File: src/rtl/mem_arb_pkg.sv
// Shared types and constants for the two-port memory arbiter.
package mem_arb_pkg;

   typedef enum logic {ST_IDLE, ST_WAIT} arb_state_e;

   typedef enum logic {OWN_IF = 1'b0, OWN_LSU = 1'b1} arb_owner_e;

   // Width of the IF starvation counter; wide enough for limits up to 15.
   localparam int STARVE_W = 4;

endpackage

File: src/rtl/mem_arb_mux221.sv
// Plain 2:1 multiplexer used to steer the memory address; sel_i=1 picks in2_i.
module mux221 #(
   parameter int W = 32
) (
   input  logic [W-1:0] in1_i,
   input  logic [W-1:0] in2_i,
   input  logic         sel_i,
   output logic [W-1:0] out_o
);

   assign out_o = sel_i ? in2_i : in1_i;

endmodule

File: src/rtl/mem_arb.sv
// Arbiter sharing one single-port memory between instruction fetch and
// load/store. LSU has priority, but a waiting IF is forced through after
// STARVE_MAX consecutive lost arbitrations. One transaction outstanding max.
module mem_arb
   import mem_arb_pkg::*;
#(
   parameter int ADDR_W     = 32,
   parameter int DATA_W     = 32,
   parameter int STARVE_MAX = 4
) (
   input  logic                clk_i,
   input  logic                rst_ni,
   input  logic                if_req_i,
   input  logic [ADDR_W-1:0]   if_addr_i,
   output logic                if_gnt_o,
   output logic                if_rvalid_o,
   output logic [DATA_W-1:0]   if_rdata_o,
   input  logic                lsu_req_i,
   input  logic                lsu_we_i,
   input  logic [ADDR_W-1:0]   lsu_addr_i,
   input  logic [DATA_W-1:0]   lsu_wdata_i,
   input  logic [DATA_W/8-1:0] lsu_bmask_i,
   output logic                lsu_gnt_o,
   output logic                lsu_rvalid_o,
   output logic [DATA_W-1:0]   lsu_rdata_o,
   output logic                mem_req_o,
   output logic                mem_we_o,
   output logic [ADDR_W-1:0]   mem_addr_o,
   output logic [DATA_W-1:0]   mem_wdata_o,
   output logic [DATA_W/8-1:0] mem_bmask_o,
   output logic                sel_o,
   input  logic                mem_rvalid_i,
   input  logic [DATA_W-1:0]   mem_rdata_i
);

   localparam logic [STARVE_W-1:0] STARVE_LIM = STARVE_W'(STARVE_MAX);

   arb_state_e          state_q, state_d;
   arb_owner_e          own_q, own_d;
   logic [STARVE_W-1:0] starve_q, starve_d;

   logic          any_req;
   logic          issue_ok;
   logic          issuing;
   logic          if_forced;
   arb_owner_e    winner;
   logic          sel_w;
   logic [ADDR_W-1:0] addr_mux;

   // A new command may go out when idle, or in the cycle the current one completes.
   assign any_req   = if_req_i | lsu_req_i;
   assign issue_ok  = (state_q == ST_IDLE) || ((state_q == ST_WAIT) && mem_rvalid_i);
   assign issuing   = issue_ok & any_req;
   assign if_forced = if_req_i && (starve_q == STARVE_LIM);
   assign winner    = (lsu_req_i && !if_forced) ? OWN_LSU : OWN_IF;

   // Steering select follows the winner while issuing, otherwise the current owner.
   assign sel_w = issuing ? winner : own_q;
   assign sel_o = rst_ni & sel_w;

   mux221 #(
      .W(ADDR_W)
   ) u_addr_mux (
      .in1_i (if_addr_i),
      .in2_i (lsu_addr_i),
      .sel_i (sel_o),
      .out_o (addr_mux)
   );

   assign mem_addr_o = rst_ni ? addr_mux : '0;

   // State, owner and starvation counter registers.
   always_ff @(posedge clk_i or negedge rst_ni) begin
      if (!rst_ni) begin
         state_q  <= ST_IDLE;
         own_q    <= OWN_IF;
         starve_q <= '0;
      end else begin
         state_q  <= state_d;
         own_q    <= own_d;
         starve_q <= starve_d;
      end
   end

   // Next state: record the winner on issue, track how often a waiting IF lost.
   always_comb begin
      state_d  = state_q;
      own_d    = own_q;
      starve_d = starve_q;
      if (issue_ok) begin
         if (any_req) begin
            state_d = ST_WAIT;
            own_d   = winner;
            if (winner == OWN_IF) begin
               starve_d = '0;
            end else if (if_req_i && (starve_q < STARVE_LIM)) begin
               starve_d = starve_q + STARVE_W'(1);
            end
         end else begin
            state_d = ST_IDLE;
         end
      end
   end

   // Outputs: grants and strobe are combinational from the requests; everything
   // is held at zero while reset is asserted.
   always_comb begin
      mem_req_o    = 1'b0;
      if_gnt_o     = 1'b0;
      lsu_gnt_o    = 1'b0;
      if_rvalid_o  = 1'b0;
      lsu_rvalid_o = 1'b0;
      if_rdata_o   = '0;
      lsu_rdata_o  = '0;
      mem_we_o     = 1'b0;
      mem_wdata_o  = '0;
      mem_bmask_o  = '0;
      if (rst_ni) begin
         mem_req_o    = issuing;
         if_gnt_o     = issuing && (winner == OWN_IF);
         lsu_gnt_o    = issuing && (winner == OWN_LSU);
         if_rvalid_o  = (state_q == ST_WAIT) && mem_rvalid_i && (own_q == OWN_IF);
         lsu_rvalid_o = (state_q == ST_WAIT) && mem_rvalid_i && (own_q == OWN_LSU);
         if_rdata_o   = mem_rdata_i;
         lsu_rdata_o  = mem_rdata_i;
         if (sel_o) begin
            mem_we_o    = lsu_we_i;
            mem_wdata_o = lsu_wdata_i;
            mem_bmask_o = lsu_bmask_i;
         end else begin
            mem_we_o    = 1'b0;
            mem_wdata_o = '0;
            mem_bmask_o = '1;
         end
      end
   end

endmodule
File: config.mk
export PLATFORM = asap7
export DESIGN_NAME = mem_arb
export DESIGN_NICKNAME = d
export VERILOG_FILES = /design/src/rtl/mem_arb_pkg.sv /design/src/rtl/mem_arb_mux221.sv /design/src/rtl/mem_arb.sv
export SDC_FILE = /design/constraint.sdc
export NUM_CORES = 1
export LEC_CHECK = 0
export BUFFER_PORTS_ARGS = -buffer_cell BUFx2_ASAP7_75t_R
export CELL_PAD_IN_SITES_DETAIL_PLACEMENT = 0
export CELL_PAD_IN_SITES_GLOBAL_PLACEMENT = 1
export CORE_UTILIZATION = 23
export CORNER = TC
export CTS_CLUSTER_SIZE = 16
export DETAILED_ROUTE_END_ITERATION = 8
export GPL_ROUTABILITY_DRIVEN = 0
export GPL_TIMING_DRIVEN = 0
export PLACE_DENSITY = 0.93
export SYNTH_ARGS = -nofsm -noshare
export SYNTH_HDL_FRONTEND = slang
export SYNTH_SLANG_ARGS = --single-unit
File: constraint.sdc
# times in ps, capacitances in fF
create_clock -name clk_i -period 590 [get_ports clk_i]
set_clock_uncertainty 10 [all_clocks]
set_input_delay 0 -clock clk_i [delete_from_list [all_inputs] [get_ports clk_i]]
set_output_delay 0 -clock clk_i [all_outputs]
set_load 2 [all_outputs]
File: asap7_excerpts/config.mk
# Excerpt of asap7/config.mk
# The design's config.mk overrides what is set with ?=.
export DONT_USE_CELLS          = *x1p*_ASAP7* *xp*_ASAP7*
export DONT_USE_CELLS          += SDF* ICG*
export MIN_ROUTING_LAYER       ?= M2
export MIN_CLK_ROUTING_LAYER   ?= M4
export MAX_ROUTING_LAYER       ?= M7
File: asap7_excerpts/tech.lef
# Excerpt of asap7/lef/asap7_tech_1x_201209.lef
LAYER M1
  TYPE ROUTING ;
  DIRECTION VERTICAL ;
  PITCH 0.036 ;
  WIDTH 0.018 ;
END M1
LAYER M2
  TYPE ROUTING ;
  DIRECTION HORIZONTAL ;
  WIDTH 0.018 ;
  PITCH 0.045 0.036 ;
END M2
LAYER M3
  TYPE ROUTING ;
  DIRECTION VERTICAL ;
  PITCH 0.036 ;
  WIDTH 0.018 ;
END M3
LAYER M4
  TYPE ROUTING ;
  DIRECTION HORIZONTAL ;
  PITCH 0.048 ;
  WIDTH 0.024 ;
END M4
LAYER M5
  TYPE ROUTING ;
  DIRECTION VERTICAL ;
  PITCH 0.048 ;
  WIDTH 0.024 ;
END M5
LAYER M6
  TYPE ROUTING ;
  DIRECTION HORIZONTAL ;
  PITCH 0.064 ;
  WIDTH 0.032 ;
END M6
LAYER M7
  TYPE ROUTING ;
  DIRECTION VERTICAL ;
  PITCH 0.064 ;
  WIDTH 0.032 ;
  TYPE ROUTING ;
  DIRECTION VERTICAL ;
END M7
# Excerpt of asap7/lef/asap7sc7p5t_28_R_1x_220121a.lef
SITE asap7sc7p5t
  CLASS CORE ;
  SIZE 0.054 BY 0.270 ;
END asap7sc7p5t
File: asap7_excerpts/setRC.tcl
# Excerpt of asap7/setRC.tcl
# kohm/um and fF/um, for estimates until the routed wires are extracted.
set_layer_rc -layer M2 -resistance 4.62311E-02 -capacitance 1.84542E-01
set_layer_rc -layer M3 -resistance 3.63251E-02 -capacitance 1.53955E-01
set_layer_rc -layer M4 -resistance 2.03083E-02 -capacitance 1.89434E-01
set_layer_rc -layer M5 -resistance 1.93005E-02 -capacitance 1.71593E-01
set_layer_rc -layer M6 -resistance 1.18619E-02 -capacitance 1.76146E-01
set_layer_rc -layer M7 -resistance 1.25311E-02 -capacitance 1.47030E-01
set_wire_rc -signal -resistance 3.23151E-02 -capacitance 1.73323E-01
set_wire_rc -clock -resistance 5.13971E-02 -capacitance 1.44549E-01
File: asap7_excerpts/cells.lib
/* Parts of the Liberty data used for synthesis and timing (excerpt, values as in the source). It
   holds, for a selection of cell families, the type with the most instances after synthesis of the
   first run. Some cells of the worst setup path after layout of the first run are included. Delay
   tables are given for some arcs of that path, cut to the rows and columns near its slews and
   loads. All files have the units and conditions of the first. Other cells, attributes and tables
   are omitted. */
/* asap7/lib/NLDM/asap7sc7p5t_AO_RVT_TT_nldm_211120.lib.gz */
library (asap7sc7p5t_AO_RVT_TT_nldm_211120) {
  delay_model : table_lookup;
  capacitive_load_unit (1,ff);
  leakage_power_unit : "1pW";
  time_unit : "1ps";
  voltage_unit : "1V";
  nom_temperature : 25;
  nom_voltage : 0.7;
  operating_conditions (PVT_0P7V_25C) {
    process : 1;
    temperature : 25;
    voltage : 0.7;
  }
  cell (AO21x1_ASAP7_75t_R) {
    area : 0.08748;
    leakage_power () {
      value : 121.333;
    }
    pin (Y) {
      direction : output;
      function : "(A1 * A2) + (B)";
    }
    pin (A1) {
      direction : input;
      capacitance : 0.556025;
    }
    pin (A2) {
      direction : input;
      capacitance : 0.57002;
    }
    pin (B) {
      direction : input;
      capacitance : 0.570737;
    }
  }
}
/* asap7/lib/NLDM/asap7sc7p5t_INVBUF_RVT_TT_nldm_220122.lib.gz */
library (asap7sc7p5t_INVBUF_RVT_TT_nldm_211120) {
  lu_table_template (delay_template_7x7_x1) {
    variable_1 : input_net_transition;
    variable_2 : total_output_net_capacitance;
  }
  cell (BUFx2_ASAP7_75t_R) {
    area : 0.0729;
    leakage_power () {
      value : 136.426;
    }
    pin (Y) {
      direction : output;
      function : "A";
    }
    pin (A) {
      direction : input;
      capacitance : 0.534279;
    }
  }
  cell (BUFx6f_ASAP7_75t_R) {
    area : 0.1458;
    pin (Y) {
      direction : output;
      function : "A";
      timing () {
        related_pin : "A";
        timing_sense : positive_unate;
        timing_type : combinational;
        cell_rise (delay_template_7x7_x1) {
          index_1 ("10, 20, 40");
          index_2 ("5.76, 11.52");
          values ( \
            "18.8364, 23.095", \
            "22.1322, 26.3731", \
            "27.1907, 31.4782" \
          );
        }
      }
    }
    pin (A) {
      direction : input;
      capacitance : 1.20287;
    }
  }
  cell (INVx4_ASAP7_75t_R) {
    area : 0.08748;
    pin (Y) {
      direction : output;
      function : "!A";
      timing () {
        related_pin : "A";
        timing_sense : negative_unate;
        timing_type : combinational;
        cell_rise (delay_template_7x7_x1) {
          index_1 ("40, 80");
          index_2 ("5.76, 11.52");
          values ( \
            "20.2065, 28.0286", \
            "27.3178, 38.2356" \
          );
        }
      }
    }
    pin (A) {
      direction : input;
      capacitance : 2.33645;
    }
  }
}
/* asap7/lib/NLDM/asap7sc7p5t_OA_RVT_TT_nldm_211120.lib.gz */
library (asap7sc7p5t_OA_RVT_TT_nldm_211120) {
  lu_table_template (delay_template_7x7_x1) {
    variable_1 : input_net_transition;
    variable_2 : total_output_net_capacitance;
  }
  cell (OA211x2_ASAP7_75t_R) {
    area : 0.11664;
    leakage_power () {
      value : 158.446;
    }
    pin (Y) {
      direction : output;
      function : "(A1 * B * C) + (A2 * B * C)";
    }
    pin (A1) {
      direction : input;
      capacitance : 0.488092;
    }
    pin (A2) {
      direction : input;
      capacitance : 0.516908;
    }
    pin (B) {
      direction : input;
      capacitance : 0.393812;
    }
    pin (C) {
      direction : input;
      capacitance : 0.404454;
    }
  }
  cell (OA31x2_ASAP7_75t_R) {
    area : 0.2187;
    pin (Y) {
      direction : output;
      function : "(A1 * B1) + (A2 * B1) + (A3 * B1)";
      timing () {
        related_pin : "A2";
        timing_sense : positive_unate;
        timing_type : combinational;
        cell_rise (delay_template_7x7_x1) {
          index_1 ("10, 20, 40, 80");
          index_2 ("2.88, 5.76, 11.52");
          values ( \
            "31.3509, 38.0123, 50.0268", \
            "34.4155, 41.0801, 53.0934", \
            "40.5622, 47.238, 59.2366", \
            "50.0532, 56.8444, 68.9863" \
          );
        }
      }
    }
    pin (A1) {
      direction : input;
      capacitance : 0.881756;
    }
    pin (A2) {
      direction : input;
      capacitance : 0.886317;
    }
    pin (A3) {
      direction : input;
      capacitance : 1.06364;
    }
    pin (B1) {
      direction : input;
      capacitance : 0.5018;
    }
  }
}
/* asap7/lib/NLDM/asap7sc7p5t_SEQ_RVT_TT_nldm_220123.lib */
library (asap7sc7p5t_SEQ_RVT_TT_nldm_220123) {
  lu_table_template (delay_template_7x7) {
    variable_1 : input_net_transition;
    variable_2 : total_output_net_capacitance;
  }
  cell (DFFASRHQNx1_ASAP7_75t_R) {
    area : 0.37908;
    pin (QN) {
      direction : output;
      function : "IQN";
      timing () {
        related_pin : "CLK";
        timing_sense : non_unate;
        timing_type : rising_edge;
        cell_fall (delay_template_7x7) {
          index_1 ("10, 20, 40");
          index_2 ("2.88, 5.76, 11.52");
          values ( \
            "68.9454, 82.3745, 103.994", \
            "72.3062, 85.7377, 107.359", \
            "77.9739, 91.4094, 113.046" \
          );
        }
      }
    }
    pin (CLK) {
      direction : input;
      capacitance : 0.462899;
    }
    pin (D) {
      direction : input;
      capacitance : 0.561679;
    }
    pin (RESETN) {
      direction : input;
      capacitance : 0.73979;
    }
    pin (SETN) {
      direction : input;
      capacitance : 1.07945;
    }
    ff (IQN,IQNN) {
      clear : "!SETN";
      clocked_on : "CLK";
      next_state : "!D";
      preset : "!RESETN";
    }
  }
}
/* asap7/lib/NLDM/asap7sc7p5t_SIMPLE_RVT_TT_nldm_211120.lib.gz */
library (asap7sc7p5t_SIMPLE_RVT_TT_nldm_211120) {
  lu_table_template (delay_template_7x7_x1) {
    variable_1 : input_net_transition;
    variable_2 : total_output_net_capacitance;
  }
  cell (AND2x2_ASAP7_75t_R) {
    area : 0.08748;
    leakage_power () {
      value : 149.786;
    }
    pin (Y) {
      direction : output;
      function : "(A * B)";
    }
    pin (A) {
      direction : input;
      capacitance : 0.483326;
    }
    pin (B) {
      direction : input;
      capacitance : 0.526322;
    }
  }
  cell (AND3x2_ASAP7_75t_R) {
    area : 0.10206;
    pin (Y) {
      direction : output;
      function : "(A * B * C)";
      timing () {
        related_pin : "C";
        timing_sense : positive_unate;
        timing_type : combinational;
        cell_rise (delay_template_7x7_x1) {
          index_1 ("10, 20");
          index_2 ("1.44, 2.88");
          values ( \
            "29.4697, 33.7003", \
            "31.2282, 35.4503" \
          );
        }
      }
    }
    pin (A) {
      direction : input;
      capacitance : 0.590458;
    }
    pin (B) {
      direction : input;
      capacitance : 0.550805;
    }
    pin (C) {
      direction : input;
      capacitance : 0.584114;
    }
  }
  cell (NAND2x1_ASAP7_75t_R) {
    area : 0.08748;
    pin (Y) {
      direction : output;
      function : "(!A) + (!B)";
      timing () {
        related_pin : "A";
        timing_sense : negative_unate;
        timing_type : combinational;
        cell_rise (delay_template_7x7_x1) {
          index_1 ("40, 80, 160");
          index_2 ("1.44, 2.88");
          values ( \
            "25.3203, 32.1452", \
            "34.8475, 43.9521", \
            "48.1528, 60.5689" \
          );
        }
      }
    }
    pin (A) {
      direction : input;
      capacitance : 0.990183;
    }
    pin (B) {
      direction : input;
      capacitance : 0.990331;
    }
  }
}
Word-level counts from Yosys, hierarchy flattened
Index checks and enable logic that the tools add are counted.

storage, ports and cells
  bits in registers = 6
  output and inout port bits = 139
  logic and storage cells = 44

operators by class
  add/subtract/negate cells = 1
  order comparisons = 1
  equal/unequal tests = 2
  muxes and demuxes = 19
  bitwise logic cells = 6
  reduce and logical (&&, ||, !) cells = 12

operator list
  kind                                                                   count
  32-bit two-way mux                                                     5
  4-bit two-way mux                                                      4
  1-bit two-way mux                                                      10
  1-bit logical AND                                                      8
  4-bit by 1-bit adder with 4-bit output, second input constant          1
  4-bit by 3-bit equality test with 1-bit output, second input constant  1
  4-bit by 3-bit < comparator with 1-bit output, second input constant   1
  1-bit NOT                                                              3
  3-bit AND reduction                                                    1
  1-bit bitwise AND                                                      2
  2-bit by 1-bit != test with 1-bit output, second input constant        1
  2-bit AND reduction                                                    1
  1-bit logical NOT                                                      1
  1-bit logical OR                                                       1
  1-bit OR                                                               1

Depth between registers and ports, before layout
Gate-level depths: netlist of the first run.

  depth in word-level cells = 9
  depth in mapped cells = 7

By module
From an unflattened synthesis of the first run, not the netlist that was laid out.

unflattened totals
  cells, all modules = 260
  area, all modules = 25.209 um2

by module, submodules not included
  module   instances  cells an instance  area an instance (um2)  sequential area each (um2)
  mem_arb  1          189                18.240                  2.274
  mux221   1          71                 6.969                   0.000

Worst setup path before layout of the first run
OpenSTA, ideal clock, no wires.

  path type = register to output
  from = reg starve_q[3]
  to = out mem_wdata_o[10]
  data arrival time = 241.6 ps
  slack = 338.4 ps
  stages on the path, launching flop included = 7
  buffers on the path = 1
  cell sequence = DFFASRHQNx1 -> NAND2x1 -> OA31x2 -> NOR2x2 -> INVx4 -> BUFx6f -> AND3x2

between the ends
  longest elaborated chain between the ends = 9

RTL lines
  what                                            line            text
  from (decl)                                     mem_arb.sv:40   logic [STARVE_W-1:0] starve_q, starve_d;
  from (signal assigned)                          mem_arb.sv:81   starve_q <= starve_d;
  4-bit by 3-bit equality test with 1-bit output  mem_arb.sv:54   assign if_forced = if_req_i && (starve_q == STARVE_LIM);
  1-bit logical AND                               mem_arb.sv:54
  1-bit logical NOT                               mem_arb.sv:55   assign winner = (lsu_req_i && !if_forced) ? OWN_LSU : OWN_IF;
  1-bit logical AND                               mem_arb.sv:55
  1-bit two-way mux                               mem_arb.sv:55
  1-bit two-way mux                               mem_arb.sv:58   assign sel_w = issuing ? winner : own_q;
  1-bit bitwise AND                               mem_arb.sv:59   assign sel_o = rst_ni & sel_w;
  32-bit two-way mux                              mem_arb.sv:126  if (sel_o) begin
  32-bit two-way mux                              mem_arb.sv:118  if (rst_ni) begin
  to (decl)                                       mem_arb.sv:29   output logic [DATA_W-1:0] mem_wdata_o,

Every way passes these cells.

Final worst setup path of the first run
  from = reg starve_q[3]
  to = out mem_wdata_o[7]

The elaborated chain is that of the path after synthesis.

Cells and area after synthesis of the first run, for the excerpt's cell types
instances and area
  library cell      count  area (um2)
  AND2x2            67     5.861
  BUFx2             56     4.082
  OA211x2           33     3.849
  AO21x1            33     2.887
  AND3x2            28     2.858
  DFFASRHQNx1       6      2.274
  BUFx6f            3      0.437
  NAND2x1           2      0.175
  OA31x2            1      0.219
  INVx4             1      0.087
  other types (15)  42     4.024
  total             272    26.754

Cell delays on the worst setup path of the routed design of the first run
Extracted parasitics: loads include the wires, and delays are computed at the effective capacitance, not at the whole load.

launch
  path type = register to output
  clock arrival at the launching flip-flop = 44.9 ps

arc by arc
  library cell  pins       transitions   wire delay to the input (ps)  slew at the input (ps)  fanout  load (fF)  cell delay (ps)
  DFFASRHQNx1   CLK -> QN  rise -> fall  0.0                           11.3                    6       4.83       78.1
  NAND2x1       A -> Y     fall -> rise  0.7                           53.7                    2       1.55       29.1
  OA31x2        A2 -> Y    rise -> rise  0.2                           30.1                    7       6.12       44.4
  NOR2x2        A -> Y     rise -> fall  1.2                           35.1                    10      8.98       31.3
  INVx4         A -> Y     fall -> rise  0.9                           46.8                    8       8.60       25.2
  BUFx6f        A -> Y     rise -> rise  0.7                           31.7                    10      7.04       25.8
  AND3x2        C -> Y     rise -> rise  0.4                           15.6                    1       0.77       28.5
  BUFx2         A -> Y     rise -> rise  0.1                           11.8                    1       2.25       21.3

end of the path
  data arrival time = 333.0 ps
  required time = 580.0 ps
  slack = 247.0 ps

==> results.toml, run 1 <==
[clocking]
cts-hold-fix-buffers = 8
cts.sinks = 6
cts_resized = 0
cts_buffer_depth = 2
clkLatencyLatePin_ps = 45
cts.reportedPaths.clkPinSlew_ps = 11
cts_buffers = 3
cts_setup_buffers = 0
clock-root-buffer = "BUFx4"
cts_tree = "done"
h-tree-depth = 1

[drt]
drc = 0
wl_m2_um = 400
post_drt_wl_per_cell_um = 1.888
highest_layer = "M5"
drtIter0Drc = 85
wl_m3_um = 497
postRouteAntennaNets = 0
vias = 3807
wl_um = 1212
wl_m4_um = 164
dr.pass1.iters = 3
avgViaCountPerCell = 5.930

[logic_synthesis]
yosysTopAreaCell = "AND2x2"
netlist_instances = 272
yosysWarnings = 1
seq_area_frac_synth = 0.08501
yosysMostFrequentCell = "AND2x2"
ys_ff_latch = 6
synth-async-reset-ratio = 1.000
synth_area_um2 = 26.75
synth_area_leaders = "AND2x2 22%, BUFx2 15%, OA211x2 14%, AO21x1 11%, AND3x2 11%"
yosys-top-cells-count = "67 x AND2x2, 56 x BUFx2, 33 x AO21x1, 33 x OA211x2, 28 x AND3x2"
avgSynthCellArea_um2 = 0.09836
synth_top_area_share = 0.2191
synth_ff_type = "DFFASRHQNx1"
synth_cell_types = 25

[floorplan]
core_um2 = 113.2
start_util = 0.2364
rows = 39
dieWidth_um = 12.79
ioPinCount = 277
dieArea_um2 = 163.5
die_h_um = 12.79

[timing]
finalCriticalPeriod_ps = 343.0
max_freq_mhz = 2915
finalCritPeriodShare = 0.5814
finalHoldViolCount = 0
tightest_slew_ps = 62.50
slew_viol_final = 0
fin_tns_setup_ps = 0
setup_violations = 0
slew_headroom = 0.8047
rsz0062_at_grt = "no"

[power_and_ir_drop]
total_power_uw = 156.1
power_density_mw_per_mm2 = 3106
max-vdd-ir-drop_mv = 0.8419
power.static_leakage_uw = 0.04888

[global_routing]
grt_pass1_wl_um = 1817
grt_usage = 0.08367
gr-total-overflow = 0
grt_max_degree = 11
grt_pass1_vias = 3759

[critical_path]
cp-start-kind = "register"
r2r_cells = 5
r2r_start = "starve_q[3]"
reg2reg_slack_ps = 326
crit_required_ps = 580
arrival_ps = 333
r2r-end = "own_q"
cp-end-kind = "output port"
critPathKind = "reg -> out"
worstPathMaxFanout = 10

[finish]
area_growth_pct = 87.85
antennaDiodeCount = 0
layout-drive-gt1-share = 0.8670
final_cell_area_um2 = 50.26
final_nets = 704

[placed_design]
portBuffers = 276
hpwlAfterDp_um = 1056
dpl_cell_area_um2 = 49.37

[outcome]
outcome = "finished clean"

[worst_hold_path]
hold_class = "in -> async"

[job]
max-cap-violations = 0
## registers in the layout, summed over array words and instances, names as in the netlist
| signal | flops |
|---|---|
| own_q | 1 |
| starve_q | 4 |
| state_q | 1 |
## where the power goes
group	leakage (uW)	switching [uW]	internal (uW)
clock network	0.000358	4.28	9.05
registers	0.00101	4.10	14.8
logic	0.0475	56.2	67.6
total	0.0489	64.6	91.4
## through the flow
| stage | instances | hold slack (ps) | util | setup WS, ps |
|---|---|---|---|---|
| 6_report | 642 | 10.55 | 0.4441 | 247.0 |
| 2_1_floorplan | 277 | -31.16 | - | 338.4 |
| 5_1_grt | 642 | 12.41 | 0.4441 | 231.4 |
| 3_5_place_dp | 631 | -7.865 | 0.4363 | 296.1 |
| 4_1_cts | 642 | 10.91 | 0.4441 | 246.1 |
| 3_3_place_gp | 631 | -8.324 | 0.4363 | 298.5 |
## kinds of logic after synthesis
kind of cell    Yosys count  share of synthesized area
simple gates            121                     0.4202
buf+inv                  67                     0.1918
xor+xnor                  1                   0.005995
compound gates           76                     0.2954
flops                     6                    0.08501
other cells               1                   0.001635
## critical path, cell delays in order, from the launching register on
cell and delay, ps:
DFFASRHQNx1 78, NAND2x1 29, OA31x2 44, NOR2x2 31
INVx4 25, BUFx6f 26, AND3x2 28, BUFx2 21
## cell type report
class	count	area (um2)
Timing Repair Buffer	284	20.70
Multi-Input combinational cell	198	19.30
Clock buffer	3	0.3062
Sequential cell	6	2.274
Tie cell	6	0.2624
Fill cell	623	62.90
Inverter	7	0.3499
Tap cell	78	2.274
Buffer	60	4.782
## how the worst max path moves through the flow
stage                      endpoint  slack, ps   startpoint  cells after the start
floorplan           mem_wdata_o[10]        338  starve_q[3]                      6
global placement    mem_wdata_o[20]        298  starve_q[3]                      7
detailed placement   mem_wdata_o[7]        296  starve_q[3]                      7
CTS                  mem_wdata_o[7]        246  starve_q[3]                      7
global route         mem_wdata_o[7]        231      state_q                      7
finish               mem_wdata_o[7]        247  starve_q[3]                      7
## layer usage
layer	global-route usage	vias to the layer above
M7	0	-
M6	0	0
M5	0.05092	0
M4	0.04226	187
M3	0.1521	387
M2	0.1693	1744
M1	-	1489
## cells in the final DEF, fill, tap and decap left out
cell type and n:
OR2x2 3, XNOR2x2 1, DFFASRHQNx1 6, BUFx6f 3
OA31x2 1, NOR3x1 1, TIEHIx1 6, BUFx12f 1
OR5x1 1, INVx4 1, BUFx2 340, NOR2x1 3
AND3x1 9, AND2x2 67, NAND2x1 2, AND3x2 28
BUFx4 3, AND4x1 4, OA21x2 7, OR3x1 1
AO21x1 33, INVx1 6, NOR2x2 1, AND5x1 1
OA211x2 33, AOI21x1 2
(Power assumes the default switching activity.)
==> run 2: changes to the inputs <==
--- a/config.mk
+++ b/config.mk
@@ -5,16 +5,17 @@
 export SDC_FILE = /design/constraint.sdc
 export NUM_CORES = 1
 export LEC_CHECK = 0
+export ABC_AREA = 1
 export BUFFER_PORTS_ARGS = -buffer_cell BUFx2_ASAP7_75t_R
 export CELL_PAD_IN_SITES_DETAIL_PLACEMENT = 0
 export CELL_PAD_IN_SITES_GLOBAL_PLACEMENT = 1
-export CORE_UTILIZATION = 23
+export CORE_UTILIZATION = 21
 export CORNER = TC
 export CTS_CLUSTER_SIZE = 16
 export DETAILED_ROUTE_END_ITERATION = 8
 export GPL_ROUTABILITY_DRIVEN = 0
 export GPL_TIMING_DRIVEN = 0
-export PLACE_DENSITY = 0.93
+export PLACE_DENSITY = 0.82
 export SYNTH_ARGS = -nofsm -noshare
 export SYNTH_HDL_FRONTEND = slang
 export SYNTH_SLANG_ARGS = --single-unit
==> constraint.sdc (replaced) <==
# times in ps, capacitances in fF
create_clock -name clk_i -period 290 [get_ports clk_i]
set_clock_uncertainty 10 [all_clocks]
set_input_delay 0 -clock clk_i [delete_from_list [all_inputs] [get_ports clk_i]]
set_output_delay 0 -clock clk_i [all_outputs]
set_load 2 [all_outputs]
==> run 2 against run 1 <==
  * Area after synthesis up 14%
  * Global-route usage decreased by 1.3 points
  * Clock power grew 100%
  * Clock-buffer cell count did not move
  * Cell count grew 4.4%
  * Register-to-register slack got worse by 280 ps
  * Sequential cell count did not move
  * Worst setup slack lost 270 ps
  * Largest power group unchanged
  * Cell area up 28%
  * The run now ends with setup timing unresolved
  * Largest cell class unchanged
  * Critical endpoint is now mem_addr_o[26]
  * Power grew to 2.9 times the previous value
  * Core utilization is 0.65 points higher
==> results.toml, run 2 <==
[logic_synthesis]
netlist_instances = 266
yosysWarnings = 1
synth_ff_type = "DFFASRHQNx1"
ys_ff_latch = 6
yosysMostFrequentCell = "NOR2x1"
synth-simple-area-share = 0.5852
synth-async-reset-ratio = 1.000
synth_area_leaders = "AND3x4 17%, NOR2x1 15%, OAI21x1 14%, BUFx2 11%, NOR2x2 11%"
yosys-top-cells-count = "52 x NOR2x1, 44 x BUFx2, 36 x AND2x2, 36 x OAI21x1, 26 x AND3x4"
synth_cell_types = 21
synthAdderAreaFrac = 0
synthXorXnorAreaFrac = 0.005263
avgSynthCellArea_um2 = 0.1146
seq_area_frac_synth = 0.07464
synth_area_um2 = 30.47
synth_compound_gate_area_share = 0.1627
synth_comb_area_leader = "simple AND/OR/NAND/NOR gates"
synth_top_area_share = 0.1742
yosysTopAreaCell = "AND3x4"

[power_and_ir_drop]
max-vdd-ir-drop_mv = 1.370
power.static_leakage_uw = 0.06700
power_density_mw_per_mm2 = 6944

[floorplan]
rows = 44
dieWidth_um = 14.05
start_util = 0.2140
ioPinCount = 277
core_um2 = 142.4
dieArea_um2 = 197.3
die_h_um = 14.05

[timing]
fin_hold_ws_ps = 6.593
tightest_slew_ps = 53.26
finalCriticalPeriod_ps = 312.9
fin_tns_setup_ps = -1386
rsz0062_at_grt = "yes"
max_freq_mhz = 3196
worst_slack_ps = -22.91
slew_headroom = 0.8336
finalCritPeriodShare = 1.079
setup_violations = 70
slew_viol_final = 0
finalHoldViolCount = 0

[critical_path]
cp-start-kind = "register"
r2r_cells = 7
crit_required_ps = 280
critPathBufInv = 5
worstPathMaxFanout = 5
critPathKind = "reg -> out"
crit_top_cell = "NOR2x1"
r2r-end = "own_q"
cp-end-kind = "output port"
slowest_stage = "DFFASRHQNx1"
r2r_start = "state_q"
arrival_ps = 303
reg2reg_slack_ps = 50
crit_chain = "NOR2x1, NOR2x2, NOR2x1, INVx1, OAI21x1, BUFx6f, BUFx6f, BUFx12f, NOR2x2, NOR2x1, BUFx3"
critical_path.max_stage_delay_ps = 61
path_delay_family = "buffers and inverters"

[clocking]
cts_buffer_depth = 2
cts.sinks = 6
clock-root-buffer = "BUFx4"
clkLatencyLatePin_ps = 45
cts.reportedPaths.clkPinSlew_ps = 11
cts_tree = "done"
h-tree-depth = 1
cts_buffers = 3

[global_routing]
grt_max_degree = 11
grt_pass1_wl_um = 1808
gr-total-overflow = 0
grt_usage = 0.07074
grt_pass1_vias = 3768

[drt]
drtIter0Drc = 29
postRouteAntennaNets = 0
dr.pass1.iters = 4
drc = 0
wl_um = 1239
vias = 3542
post_drt_wl_per_cell_um = 1.849
avgViaCountPerCell = 5.287

[placed_design]
dpl_cell_area_um2 = 53.38
hpwlAfterDp_um = 1062
dp_cells = 635
portBuffers = 276

[finish]
layout_common_cells = "260 x BUFx2, 58 x BUFx6f, 53 x NOR2x2"
post-route-util = 0.4507
stdcell_count = 670
mostFrequentLayoutCell = "BUFx2"
top_regs = "starve_q: 4 flops, own_q: 1 flops, state_q: 1 flops"
final_cell_area_um2 = 64.18
largest_register_ffs = 4
antennaDiodeCount = 0
top_register = "starve_q"
final_nets = 722
layout-drive-gt1-share = 0.8385
area_growth_pct = 110.6

[outcome]
outcome = "complete, but fails checks"
violations = "setup timing"

[job]
max-cap-violations = 0

[worst_hold_path]
hold_class = "in -> async"
[run 2: changes by cell type after synthesis, moves of 12 or more]
cell / previous run / this run
NOR2x2: 1 / 22
NOR2x1: 3 / 52
BUFx2: 56 / 44
OA211x2: 33 / 0
AND3x2: 28 / 2
AND2x2: 67 / 36
AO21x1: 33 / 0
AND3x4: 0 / 26
OAI21x1: 0 / 36
[run 2: worst register-to-register path: stages, from the launching register on]
cell	delay [ps]
DFFASRHQNx1	63
NOR2x1	25
NOR2x2	19
NOR2x1	15
INVx1	13
OAI21x1	14
BUFx6f	34
BUFx12f	29
[run 2: cell families after synthesis]
logic type                count (synthesis)
and+or+nand+nor                         153
buffers and inverters                    62
xor gates and xnor gates                  1
other                                     1
DFF                                       6
AOI/OAI and AO/OA                        43
[run 2: where the power goes]
group / switching (uW) / internal, uW
clock network: 8.63 / 18.4
registers: 4.46 / 27.5
logic: 174 / 213
[run 2: layout make-up]
| class | count | area, um2 |
|---|---|---|
| fillers | 711 | 78.24 |
| repair buffers | 308 | 27.86 |
| multi-input cells | 197 | 25.08 |
| plain buffers | 54 | 5.482 |
| well taps | 88 | 2.566 |
| flip-flops and latches | 6 | 2.274 |
| inverters | 8 | 0.3499 |
| clock buffers | 3 | 0.3062 |
| tie cells | 6 | 0.2624 |
[run 2: how the worst max path moves through the flow]
| stage | startpoint | endpoint | slack (ps) | cells after the start |
|---|---|---|---|---|
| detailed placement | starve_q[0] | mem_addr_o[11] | -17 | 8 |
| CTS | state_q | mem_addr_o[5] | -24 | 10 |
| global route | state_q | mem_addr_o[28] | -35 | 11 |
| floorplan | starve_q[0] | mem_addr_o[10] | 32 | 7 |
| finish | state_q | mem_addr_o[26] | -23 | 11 |
| global placement | starve_q[0] | mem_addr_o[13] | -14 | 8 |
[run 2: metrics by stage]
| step | setup WS [ps] | power [uW] |
|---|---|---|
| 6_report | -22.91 | 445.7 |
| 3_5_place_dp | -17.24 | 305.2 |
| 5_1_grt | -35.15 | 463.0 |
| 4_1_cts | -23.62 | 394.4 |
| 3_3_place_gp | -14.15 | 302.9 |
| 2_1_floorplan | 31.65 | 209.5 |
[run 2: per-layer routing]
| metal | global-route usage | routed length [um] | share of wire | vias up |
|---|---|---|---|---|
| M4 | 0.03541 | 162 | 0.13 | 148 |
| M1 | - | - | - | 1444 |
| M2 | 0.1276 | 376 | 0.30 | 1634 |
| M5 | 0.04203 | 141 | 0.11 | 0 |
| M7 | 0 | 0 | 0 | - |
| M3 | 0.1418 | 559 | 0.45 | 316 |
| M6 | 0 | 0 | 0 | 0 |
[run 2: repair_timing]
item                                    in CTS  in global routing
setup buffers                               14                  4
cloned                                       2                  4
hold buffers                                 8                  0
gates resized for setup                    115                 96
endpoints found under the hold margin        8                  0
endpoints found under the setup margin      70                 70
pin swaps                                    9                 18
